==> src/rtl/mem_arbiter.sv <==
// mem_arbiter: two-master round-robin arbiter and access sequencer for the
// shared 8-bit memory bus. Master 0 is the core fetch/execute path, master 1
// the external loader/debug port.
//
// Parameters:
//   WAIT  extra access cycles after the first (0..15)
// Ports:
//   clk, rst                 clock, asynchronous active-low reset
//   mX_req/we/addr/wdata     master X request and access attributes
//   mX_lock                  keep the bus for another access (lock build only)
//   mX_gnt                   master X owns the bus (ACCESS and DONE)
//   mX_ack                   one-cycle completion pulse (DONE)
//   rdata                    data of the last completed read
//   mem_addr/wdata/rdata     memory address and data path
//   mem_ena/read/write       memory enable and strobes (ACCESS only)
//   busy                     arbiter not in IDLE
// Configuration:
//   MEM_ARBITER_LOCK_EN      when defined, an owner holding lock and req at
//                            DONE goes straight back to ACCESS.
module mem_arbiter #(
  parameter int WAIT = 1
) (
  input  logic       clk,
  input  logic       rst,
  input  logic       m0_req,
  input  logic       m0_we,
  input  logic [7:0] m0_addr,
  input  logic [7:0] m0_wdata,
  input  logic       m0_lock,
  output logic       m0_gnt,
  output logic       m0_ack,
  input  logic       m1_req,
  input  logic       m1_we,
  input  logic [7:0] m1_addr,
  input  logic [7:0] m1_wdata,
  input  logic       m1_lock,
  output logic       m1_gnt,
  output logic       m1_ack,
  output logic [7:0] rdata,
  output logic [7:0] mem_addr,
  output logic [7:0] mem_wdata,
  input  logic [7:0] mem_rdata,
  output logic       mem_ena,
  output logic       mem_read,
  output logic       mem_write,
  output logic       busy
);

  localparam logic [3:0] CNT_LOAD = 4'(WAIT);

  typedef enum logic [1:0] {IDLE, ACCESS, DONE} state_t;

  state_t     state, state_nxt;
  logic [3:0] cnt;
  logic       last;      // winner of the previous arbitrated grant
  logic       owner;     // master currently holding the bus
  logic       we_r;
  logic [7:0] addr_r, wdata_r;
  logic       load;      // capture attributes and start an access
  logic       arb;       // load came from IDLE arbitration (updates last)
  logic       win;
  logic       relock;

`ifdef MEM_ARBITER_LOCK_EN
  assign relock = owner ? (m1_lock & m1_req) : (m0_lock & m0_req);
`else
  // Lock inputs exist on the port list but have no effect in this build.
  logic unused_lock;
  assign unused_lock = m0_lock ^ m1_lock;
  assign relock      = 1'b0;
`endif

  always_ff @(posedge clk or negedge rst) begin
    if (!rst) state <= IDLE;
    else      state <= state_nxt;
  end

  always_comb begin
    state_nxt = state;
    load      = 1'b0;
    arb       = 1'b0;
    win       = owner;
    case (state)
      IDLE: begin
        if (m0_req | m1_req) begin
          // On a tie the master that lost last time goes first.
          win       = (m0_req & m1_req) ? ~last : m1_req;
          load      = 1'b1;
          arb       = 1'b1;
          state_nxt = ACCESS;
        end
      end
      ACCESS: if (cnt == 4'd0) state_nxt = DONE;
      DONE: begin
        state_nxt = IDLE;
        if (relock) begin
          load      = 1'b1;
          state_nxt = ACCESS;
        end
      end
      default: state_nxt = IDLE;
    endcase
  end

  always_ff @(posedge clk or negedge rst) begin
    if (!rst) begin
      cnt     <= '0;
      last    <= 1'b1;
      owner   <= 1'b0;
      we_r    <= 1'b0;
      addr_r  <= '0;
      wdata_r <= '0;
      rdata   <= '0;
    end else begin
      if (load) begin
        owner   <= win;
        we_r    <= win ? m1_we    : m0_we;
        addr_r  <= win ? m1_addr  : m0_addr;
        wdata_r <= win ? m1_wdata : m0_wdata;
        cnt     <= CNT_LOAD;
        if (arb) last <= win;
      end else if (state == ACCESS && cnt != 4'd0) begin
        cnt <= cnt - 4'd1;
      end
      // Last strobe cycle of a read: memory data is valid now.
      if (state == ACCESS && cnt == 4'd0 && !we_r) rdata <= mem_rdata;
    end
  end

  // Outputs decode straight from state so an async reset drops them at once.
  logic acc, done;
  assign acc       = (state == ACCESS);
  assign done      = (state == DONE);
  assign busy      = (state != IDLE);
  assign m0_gnt    = busy & ~owner;
  assign m1_gnt    = busy &  owner;
  assign m0_ack    = done & ~owner;
  assign m1_ack    = done &  owner;
  assign mem_ena   = acc;
  assign mem_read  = acc & ~we_r;
  assign mem_write = acc &  we_r;
  assign mem_addr  = acc ? addr_r  : 8'h00;
  assign mem_wdata = acc ? wdata_r : 8'h00;

endmodule

==> config.mk <==
export PLATFORM = ihp-sg13g2
export DESIGN_NAME = mem_arbiter
export DESIGN_NICKNAME = d
export VERILOG_FILES = /design/src/rtl/mem_arbiter.sv
export SDC_FILE = /design/constraint.sdc
export NUM_CORES = 1
export LEC_CHECK = 0
export ABC_CLOCK_PERIOD_IN_PS = 1600
export CORE_ASPECT_RATIO = 1.5
export CORE_MARGIN = 25
export CORE_UTILIZATION = 40
export CTS_CLUSTER_SIZE = 4
export DETAILED_ROUTE_END_ITERATION = 10
export DONT_BUFFER_PORTS = 1
export PLACE_DENSITY = 0.67
export RECOVER_POWER = 100
export SKIP_CTS_REPAIR_TIMING = 1
export SKIP_LAST_GASP = 1
export SLEW_MARGIN = 20
export SYNTH_ARGS = -nofsm -noshare
export SYNTH_HDL_FRONTEND = slang
export SYNTH_SLANG_ARGS = --single-unit
==> constraint.sdc <==
create_clock -name clk -period 1.6 [get_ports clk]
set_input_delay 0.32 -clock clk [delete_from_list [all_inputs] [get_ports clk]]
set_output_delay 0.32 -clock clk [all_outputs]
set_load 0.02 [all_outputs]
==> impl_metrics.tcl, run 1 <==
set metrics [dict create \
    grt_max_degree 34 \
    rows 28 \
    synth_warnings 1 \
    cts_root_buf "buf_4" \
    fin_nets 242 \
    numPortBuffers 0 \
    start_util 0.411 \
    arrival_ns 1.44 \
    antenna_found_initial 0 \
    synth_seq_cells 33 \
    taps 0 \
    p_total_mw 3.34 \
    powerDensity_nw_per_um2 1030 \
    hold_viol_final 0 \
    yosysSeqAreaShare 0.520 \
    synth_cell_type_count 24 \
    crit_path_start_kind "flop" \
    clk_latency_ns 0.22 \
    finalSetupViolCount 0 \
    r2r_slack_ns 0.26 \
    h-tree-depth 3 \
    ant_nets 0 \
    grt-ovfl-total 0 \
    fin_worst_skew_ns 0.00304 \
    drv_fanout 0 \
    syn_inst 182 \
    clock_path_buffers 2 \
    routed_wl_um 7420 \
    drt_pass1_iterations 4 \
    critPathRequiredTime_ns 1.70 \
    vias 1437 \
    crit_fanout 8 \
    drv_cap 0 \
    drt-initial-drc-count 105 \
    reg2reg_to "wdata_r[6]" \
    area_growth_pct 4.49 \
    setup_tns_ns 0 \
    die-area_um2 19300 \
    coreArea_um2 7570 \
    cts.clk_slew.worst_paths_ns 0.04 \
    drive_gt1_frac 0.0653 \
    syn-cell-area_um2 3110 \
    max_slew_margin 0.867 \
    drc 0 \
    timing.fmax_mhz 749 \
    worst_slew_pin_slew_ns 0.334 \
    cts_tree "done" \
    ff2ff_path_depth 6 \
    wl_per_cell_um 37.3 \
    slew_violations 0 \
    rsz0062_at_grt "false" \
    power_leakage_nw 282 \
    status "complete, no violations" \
    synth_nets 230 \
    vias_per_cell 7.22 \
    num_antenna_cells 0 \
    pin_count 80 \
    cts-buffers-inserted 9 \
    hold_class "primary input to asynchronous set/reset pin" \
    fin_crit_ns 1.34 \
    peakVddDrop_v 0.00718 \
    grt_usage 0.0567 \
    grt_pass1_vias 1450 \
    post-route-util 0.429 \
    cts.sinks 33 \
    gp_congestion 0.521 \
    fin_crit_sh 0.834 \
    grt_pass1_wl_um 11000 \
    dp_hpwl_um 5950 \
    criticalPathCategory "flop to flop" \
    die_h_um 158 \
    die_w_um 122 \
    postSynthAreaPerCell_um2 17.1 \
    end_kind "flop" \
    rr_startpoint "state[0]" \
]
## layer usage
metal	wire length, um	global-route usage	share of wire
Metal2	4250	0.162	0.57
Metal3	2980	0.0751	0.40
Metal5	0	0	0
Metal4	188	0	0.025
## report_power, final
part | switching [mW] | internal, mW
clock | 0.203 | 0.219
combinational | 0.702 | 0.378
sequential | 0.208 | 1.63
## layout make-up
cell class | count | area (um2)
clock buffers | 9 | 131
clock inverters | 7 | 38.1
fillers | 472 | 4320
inverters | 7 | 38.1
multi-input cells | 126 | 1300
flip-flops and latches | 33 | 1620
repair buffers | 17 | 125
## Yosys cell counts
cell type	number	share of area
dfrbpq_1	33	0.52
nand2b_1	2	0.0058
nor2_2	2	0.0070
buf_2	10	0.029
nor2b_1	1	0.0029
nand2_2	1	0.0035
buf_1	4	0.0093
inv_2	1	0.0023
nand4_1	36	0.13
a21o_1	2	0.0082
o21ai_1	19	0.055
nor3_1	3	0.0088
a21oi_1	3	0.0088
nand3_1	19	0.055
nand2b_2	1	0.0047
buf_4	2	0.0093
mux2_1	8	0.047
or3_1	1	0.0041
and2_1	16	0.047
nand2_1	1	0.0023
nor2_1	7	0.016
or4_1	1	0.0047
and3_1	3	0.012
inv_1	6	0.011
## worst max-delay path, cell delays in order, from the launching register on
cell and delay, ns:
dfrbpq_1 0.21, nor2_1 0.20, buf_1 0.21, buf_1 0.18, buf_1 0.19, nand4_1 0.16
nand3_1 0.07
## kinds of logic (layout without fill, tap and decap cells)
group	count (synthesis)	count (layout)	synth area share
flip-flops	33	33	0.520
AO/OA/AOI/OAI	24	24	0.0723
multiplexers	8	8	0.0467
buffers and inverters	23	40	0.0607
AND/OR/NAND/NOR	94	94	0.300
## how the worst max path moves through the flow
stage / start / to / slack, ns
3_3_place_gp: state[0] / wdata_r[6] / 0.41
4_1_cts: state[0] / mem_wdata[7] / 0.26
2_1_floorplan: state[1] / mem_addr[5] / 0.54
3_5_place_dp: state[0] / wdata_r[6] / 0.37
5_1_grt: state[0] / wdata_r[6] / 0.09
6_report: state[0] / wdata_r[6] / 0.26
## state kept, by name (all words and copies together), names as in the netlist
signal	flops
addr_r	8
rdata	8
wdata_r	8
cnt	4
state	2
last	1
owner	1
we_r	1
## cell usage in the layout (no fill, tap or decap)
cell,Yosys,final
nor3_1,3,3
or3_1,1,1
nand2_1,1,1
a21oi_1,3,3
o21ai_1,19,19
nand2_2,1,1
mux2_1,8,8
nor2_2,2,1
and3_1,3,3
nand2b_2,1,1
nor2_1,7,8
and2_1,16,16
dfrbpq_1,33,33
nand3_1,19,19
or4_1,1,1
nor2b_1,1,1
nand4_1,36,36
buf_4,2,9
buf_1,4,16
nand2b_1,2,2
buf_2,10,1
a21o_1,2,2
inv_1,6,14
## through the flow
stage | instances | instance area, um2 | hold WS, ns | setup WS [ns]
6_report | 199 | 3250 | 0.193 | 0.265
4_1_cts | 199 | 3260 | 0.197 | 0.258
2_1_floorplan | 182 | 3110 | 0.280 | 0.541
3_3_place_gp | 183 | 3090 | 0.292 | 0.407
3_5_place_dp | 183 | 3090 | 0.304 | 0.368
5_1_grt | 199 | 3250 | 0.178 | 0.0896
Note: power is estimated with default switching activity, not from simulation.
==> run 2, diff against run 1 <==
Settings changed: ABC_CLOCK_PERIOD_IN_PS 1600 to 1200, PLACE_DENSITY 0.67 to 0.69.
Clock period 1.6 ns to 1.2 ns, I/O delays scaled along.
==> impl_metrics.tcl, run 2 (same netlist as run 1, synthesis figures left out) <==
set metrics [dict create \
    max_slew_margin 0.874 \
    antenna_found_initial 0 \
    fin_worst_skew_ns 0.00605 \
    vias 1405 \
    crit_fanout 8 \
    fin_crit_ns 1.14 \
    slew_violations 0 \
    finalSetupViolCount 0 \
    grt_pass1_vias 1523 \
    grt_max_degree 34 \
    drv_fanout 0 \
    p_sw_frac 0.327 \
    p_total_mw 4.57 \
    pwr-share-comb 0.342 \
    dp_hpwl_um 5810 \
    status "complete, no violations" \
    end_kind "output port" \
    routed_wl_um 7240 \
    fin_nets 245 \
    rows 28 \
    grt_usage 0.0557 \
    rsz0062_at_grt "true" \
    pin_count 80 \
    grt-ovfl-total 0 \
    grt_pass1_wl_um 11000 \
    place_inst 186 \
    die-area_um2 19300 \
    arrival_ns 0.90 \
    final_common_cell "nand4_1" \
    start_util 0.411 \
    h-tree-depth 3 \
    fin_crit_sh 0.953 \
    cts.sinks 33 \
    cts_root_buf "buf_4" \
    drive_gt1_frac 0.163 \
    ant_nets 0 \
    drv_cap 0 \
    gr-max-usage-layer "Metal2" \
    criticalPathCategory "flop to output port" \
    drc 0 \
    use_metal4 0 \
    die_w_um 122 \
    crit_slowest_cell "dfrbpq_1" \
    stdcell_count 202 \
    seq_power_share 0.535 \
    internal_power_mw 3.08 \
    wl_per_cell_um 35.8 \
    worstPathCellList "nand2b_2, inv_2, buf_2, and2_2" \
    switching_power_mw 1.49 \
    taps 0 \
    num_antenna_cells 0 \
    reg_top3 "addr_r (8), rdata (8), wdata_r (8)" \
    crit_family "simple AND/OR/NAND/NOR gates" \
    timing.fmax_mhz 874 \
    metal3_usage 0.0816 \
    cts-buffers-inserted 9 \
    coreArea_um2 7570 \
    peakVddDrop_v 0.00589 \
    numPortBuffers 0 \
    drt_pass1_iterations 4 \
    gp_congestion 0.537 \
    cts.clk_slew.worst_paths_ns 0.04 \
    power_leakage_nw 277 \
    vias_per_cell 6.96 \
    area_growth_pct 6.88 \
    use_metal2 0.149 \
    final_cell_mix "36 x nand4_1, 33 x dfrbpq_1, 19 x o21ai_1, 19 x nand3_1, 17 x buf_1" \
    clock_path_buffers 2 \
    clk_latency_ns 0.22 \
    critPathMaxStageDelay_ns 0.19 \
    worst_slew_pin_slew_ns 0.317 \
    drt-initial-drc-count 138 \
    critPathRequiredTime_ns 0.96 \
    powerDensity_nw_per_um2 1370 \
    clkPwrFrac 0.123 \
    hold_viol_final 0 \
    crit_path_start_kind "flop" \
    cts_tree "done" \
    hold_class "primary input to asynchronous set/reset pin" \
    cp_num_buf_inv 2 \
    die_h_um 158 \
]
[run 2: final timing paths]
| check | startpoint | end | slack (ns) | cells after the start |
|---|---|---|---|---|
| min in group clk | m1_wdata[0] | wdata_r[0] | 0.14 | 2 |
| worst max-delay path | state[1] | mem_addr[6] | 0.06 | 4 |
| worst min register to register | last | last | 0.31 | 2 |
| max in group asynchronous | rst | rdata[4] | 1.04 | 0 |
| worst max register to register | state[0] | we_r | 0.15 | 5 |
| worst min-delay path | rst | addr_r[4] | 0.12 | 0 |
[run 2: power by group through the flow]
stage	combinational [mW]	sequential, mW	clock (mW)
2_1_floorplan	1.20	2.40	0
3_3_place_gp	1.51	2.46	0
3_5_place_dp	1.54	2.47	0
4_1_cts	1.55	2.45	0.582
5_1_grt	1.77	2.49	0.637
6_report	1.56	2.44	0.564
[run 2: stage by stage]
step | util | hold slack [ns] | setup TNS [ns] | cell area (um2) | setup slack (ns)
floorplan | - | 0.280 | 0 | 3110 | 0.221
global placement | 0.413 | 0.295 | 0 | 3130 | 0.170
detailed placement | 0.413 | 0.305 | 0 | 3130 | 0.173
CTS | 0.436 | 0.122 | -0.338 | 3300 | -0.0444
global route | 0.439 | 0.0993 | -0.521 | 3320 | -0.0473
finish | 0.439 | 0.122 | 0 | 3320 | 0.0562
[run 2: final cells by class]
type,count,area [um2]
inverter,7,39.9
sequential,33,1620
clock inverter,7,38.1
multi-input combinational,126,1330
clock buffer,9,131
timing repair buffer,20,165
fill,477,4250
[run 2: routing by layer]
metal | routed length (um) | vias to the layer above
Metal1 | - | 726
Metal2 | 3770 | 625
Metal5 | 0 | -
Metal4 | 297 | 0
Metal3 | 3170 | 54
==> run 3, diff against run 2 <==
Settings changed: CORE_ASPECT_RATIO 1.5 to default, CORE_MARGIN 25 to default.
==> impl_metrics.tcl, run 3 (same netlist as run 1, synthesis figures left out) <==
set metrics [dict create \
    grt_max_degree 34 \
    cts_root_buf "buf_4" \
    cts_tree "done" \
    drv_fanout 0 \
    drive_gt1_frac 0.138 \
    arrival_ns 0.88 \
    vias_per_cell 7.19 \
    fin_crit_ns 1.12 \
    pin_count 80 \
    drv_cap 0 \
    reg_top3 "addr_r (8), rdata (8), wdata_r (8)" \
    clkPwrFrac 0.124 \
    num_antenna_cells 0 \
    wl_per_cell_um 35.0 \
    seq_power_share 0.535 \
    worst_slew_pin_slew_ns 0.329 \
    die_w_um 123 \
    crit_path_start_kind "flop" \
    seqCellArea_um2 1620 \
    post-route-util 0.456 \
    fin_worst_skew_ns 0.00421 \
    cts.sinks 33 \
    criticalPathCategory "flop to output port" \
    die_h_um 123 \
    timing.fmax_mhz 896 \
    cts-buffers-inserted 9 \
    end_kind "output port" \
    grt_pass1_vias 1448 \
    clock_path_buffers 2 \
    fin_crit_sh 0.930 \
    finalSetupViolCount 0 \
    pwr-share-comb 0.342 \
    drt-initial-drc-count 96 \
    cts.clk_slew.worst_paths_ns 0.04 \
    internal_power_mw 3.08 \
    switching_power_mw 1.51 \
    vias 1459 \
    gp_congestion 0.523 \
    powerDensity_nw_per_um2 1380 \
    grt-ovfl-total 0 \
    fin_nets 246 \
    routed_wl_um 7110 \
    rows 22 \
    numPortBuffers 0 \
    max_slew_margin 0.869 \
    final_cell_mix "36 x nand4_1, 32 x dfrbpq_1, 19 x o21ai_1, 19 x nand3_1, 19 x buf_1" \
    critPathMaxStageDelay_ns 0.19 \
    clk_latency_ns 0.22 \
    h-tree-depth 3 \
    grt_pass1_wl_um 10500 \
    grt_usage 0.0645 \
    rsz0062_at_grt "false" \
    slew_violations 0 \
    crit_slowest_cell "dfrbpq_2" \
    status "complete, no violations" \
    r2r_slack_ns 0.12 \
    dp_hpwl_um 5510 \
    die-area_um2 15200 \
    start_util 0.426 \
    stdcell_count 203 \
    power_leakage_nw 260 \
    antenna_found_initial 0 \
    wl_metal3_um 2760 \
    worstPathCellList "nand2b_2, inv_4, buf_4, and2_2" \
    crit_fanout 8 \
    routedLengthmetal2_um 4180 \
    hold_class "primary input to asynchronous set/reset pin" \
    peakVddDrop_v 0.00696 \
    p_total_mw 4.59 \
    critPathRequiredTime_ns 0.96 \
    taps 0 \
    hold_viol_final 0 \
    drc 0 \
    place_inst 185 \
    coreArea_um2 7300 \
    p_sw_frac 0.329 \
    setup_tns_ns 0 \
    multi_input_area_um2 1320 \
    area_growth_pct 7.12 \
    ant_nets 0 \
    drt_pass1_iterations 4 \
    final_common_cell "nand4_1" \
    route.metal4.wl_um 169 \
    fillers 459 \
]
[run 3: cell types whose count changed in the layout (fill, tap and decap cells not counted), moves of 2 or more]
| cell | change |
|---|---|
| buf_1 | +2 |
| and2_1 | +5 |
| buf_2 | -2 |
| and2_2 | -5 |
[run 3: cell type report]
type | count | area share
multi-input cells | 126 | 0.398
repair buffers | 21 | 0.0528
flip-flops and latches | 33 | 0.486
inverters | 7 | 0.0131
clock buffers | 9 | 0.0392
clock inverters | 7 | 0.0114
[run 3: metrics by stage]
step	cell area, um2	worst slack (ns)	hold WS [ns]
floorplan	3110	0.221	0.280
global placement	3100	0.132	0.293
detailed placement	3100	0.0949	0.306
CTS	3270	-0.163	0.122
global route	3330	0.00309	0.101
finish	3330	0.0840	0.121
[run 3: critical path: cells and delay by family (launching register included)]
| kind | cells | cell delay, ns |
|---|---|---|
| buffers and inverters | 2 | 0.18 |
| and+or+nand+nor | 2 | 0.28 |
| DFF | 1 | 0.19 |
[run 3: power groups by stage]
stage | Clock [mW] | Sequential, mW | Combinational (mW)
5_1_grt | 0.634 | 2.51 | 1.73
3_5_place_dp | 0 | 2.48 | 1.47
6_report | 0.568 | 2.46 | 1.57
4_1_cts | 0.584 | 2.46 | 1.48
3_3_place_gp | 0 | 2.47 | 1.43
2_1_floorplan | 0 | 2.40 | 1.20
[run 3: final timing paths]
path | from | to | cells past startpoint
min in group clk | m1_req | addr_r[0] | 2
min | rst | addr_r[1] | 0
max reg2reg | state[0] | wdata_r[6] | 5
max | state[1] | mem_addr[6] | 4
min reg2reg | last | last | 2
max in group asynchronous | rst | wdata_r[2] | 0
[run 3: metal layers]
layer,track usage,vias to the layer above,share of wire
Metal4,0,0,0.024
Metal3,0.0883,40,0.39
Metal1,-,734,-
Metal5,0,-,0
Metal2,0.182,685,0.59
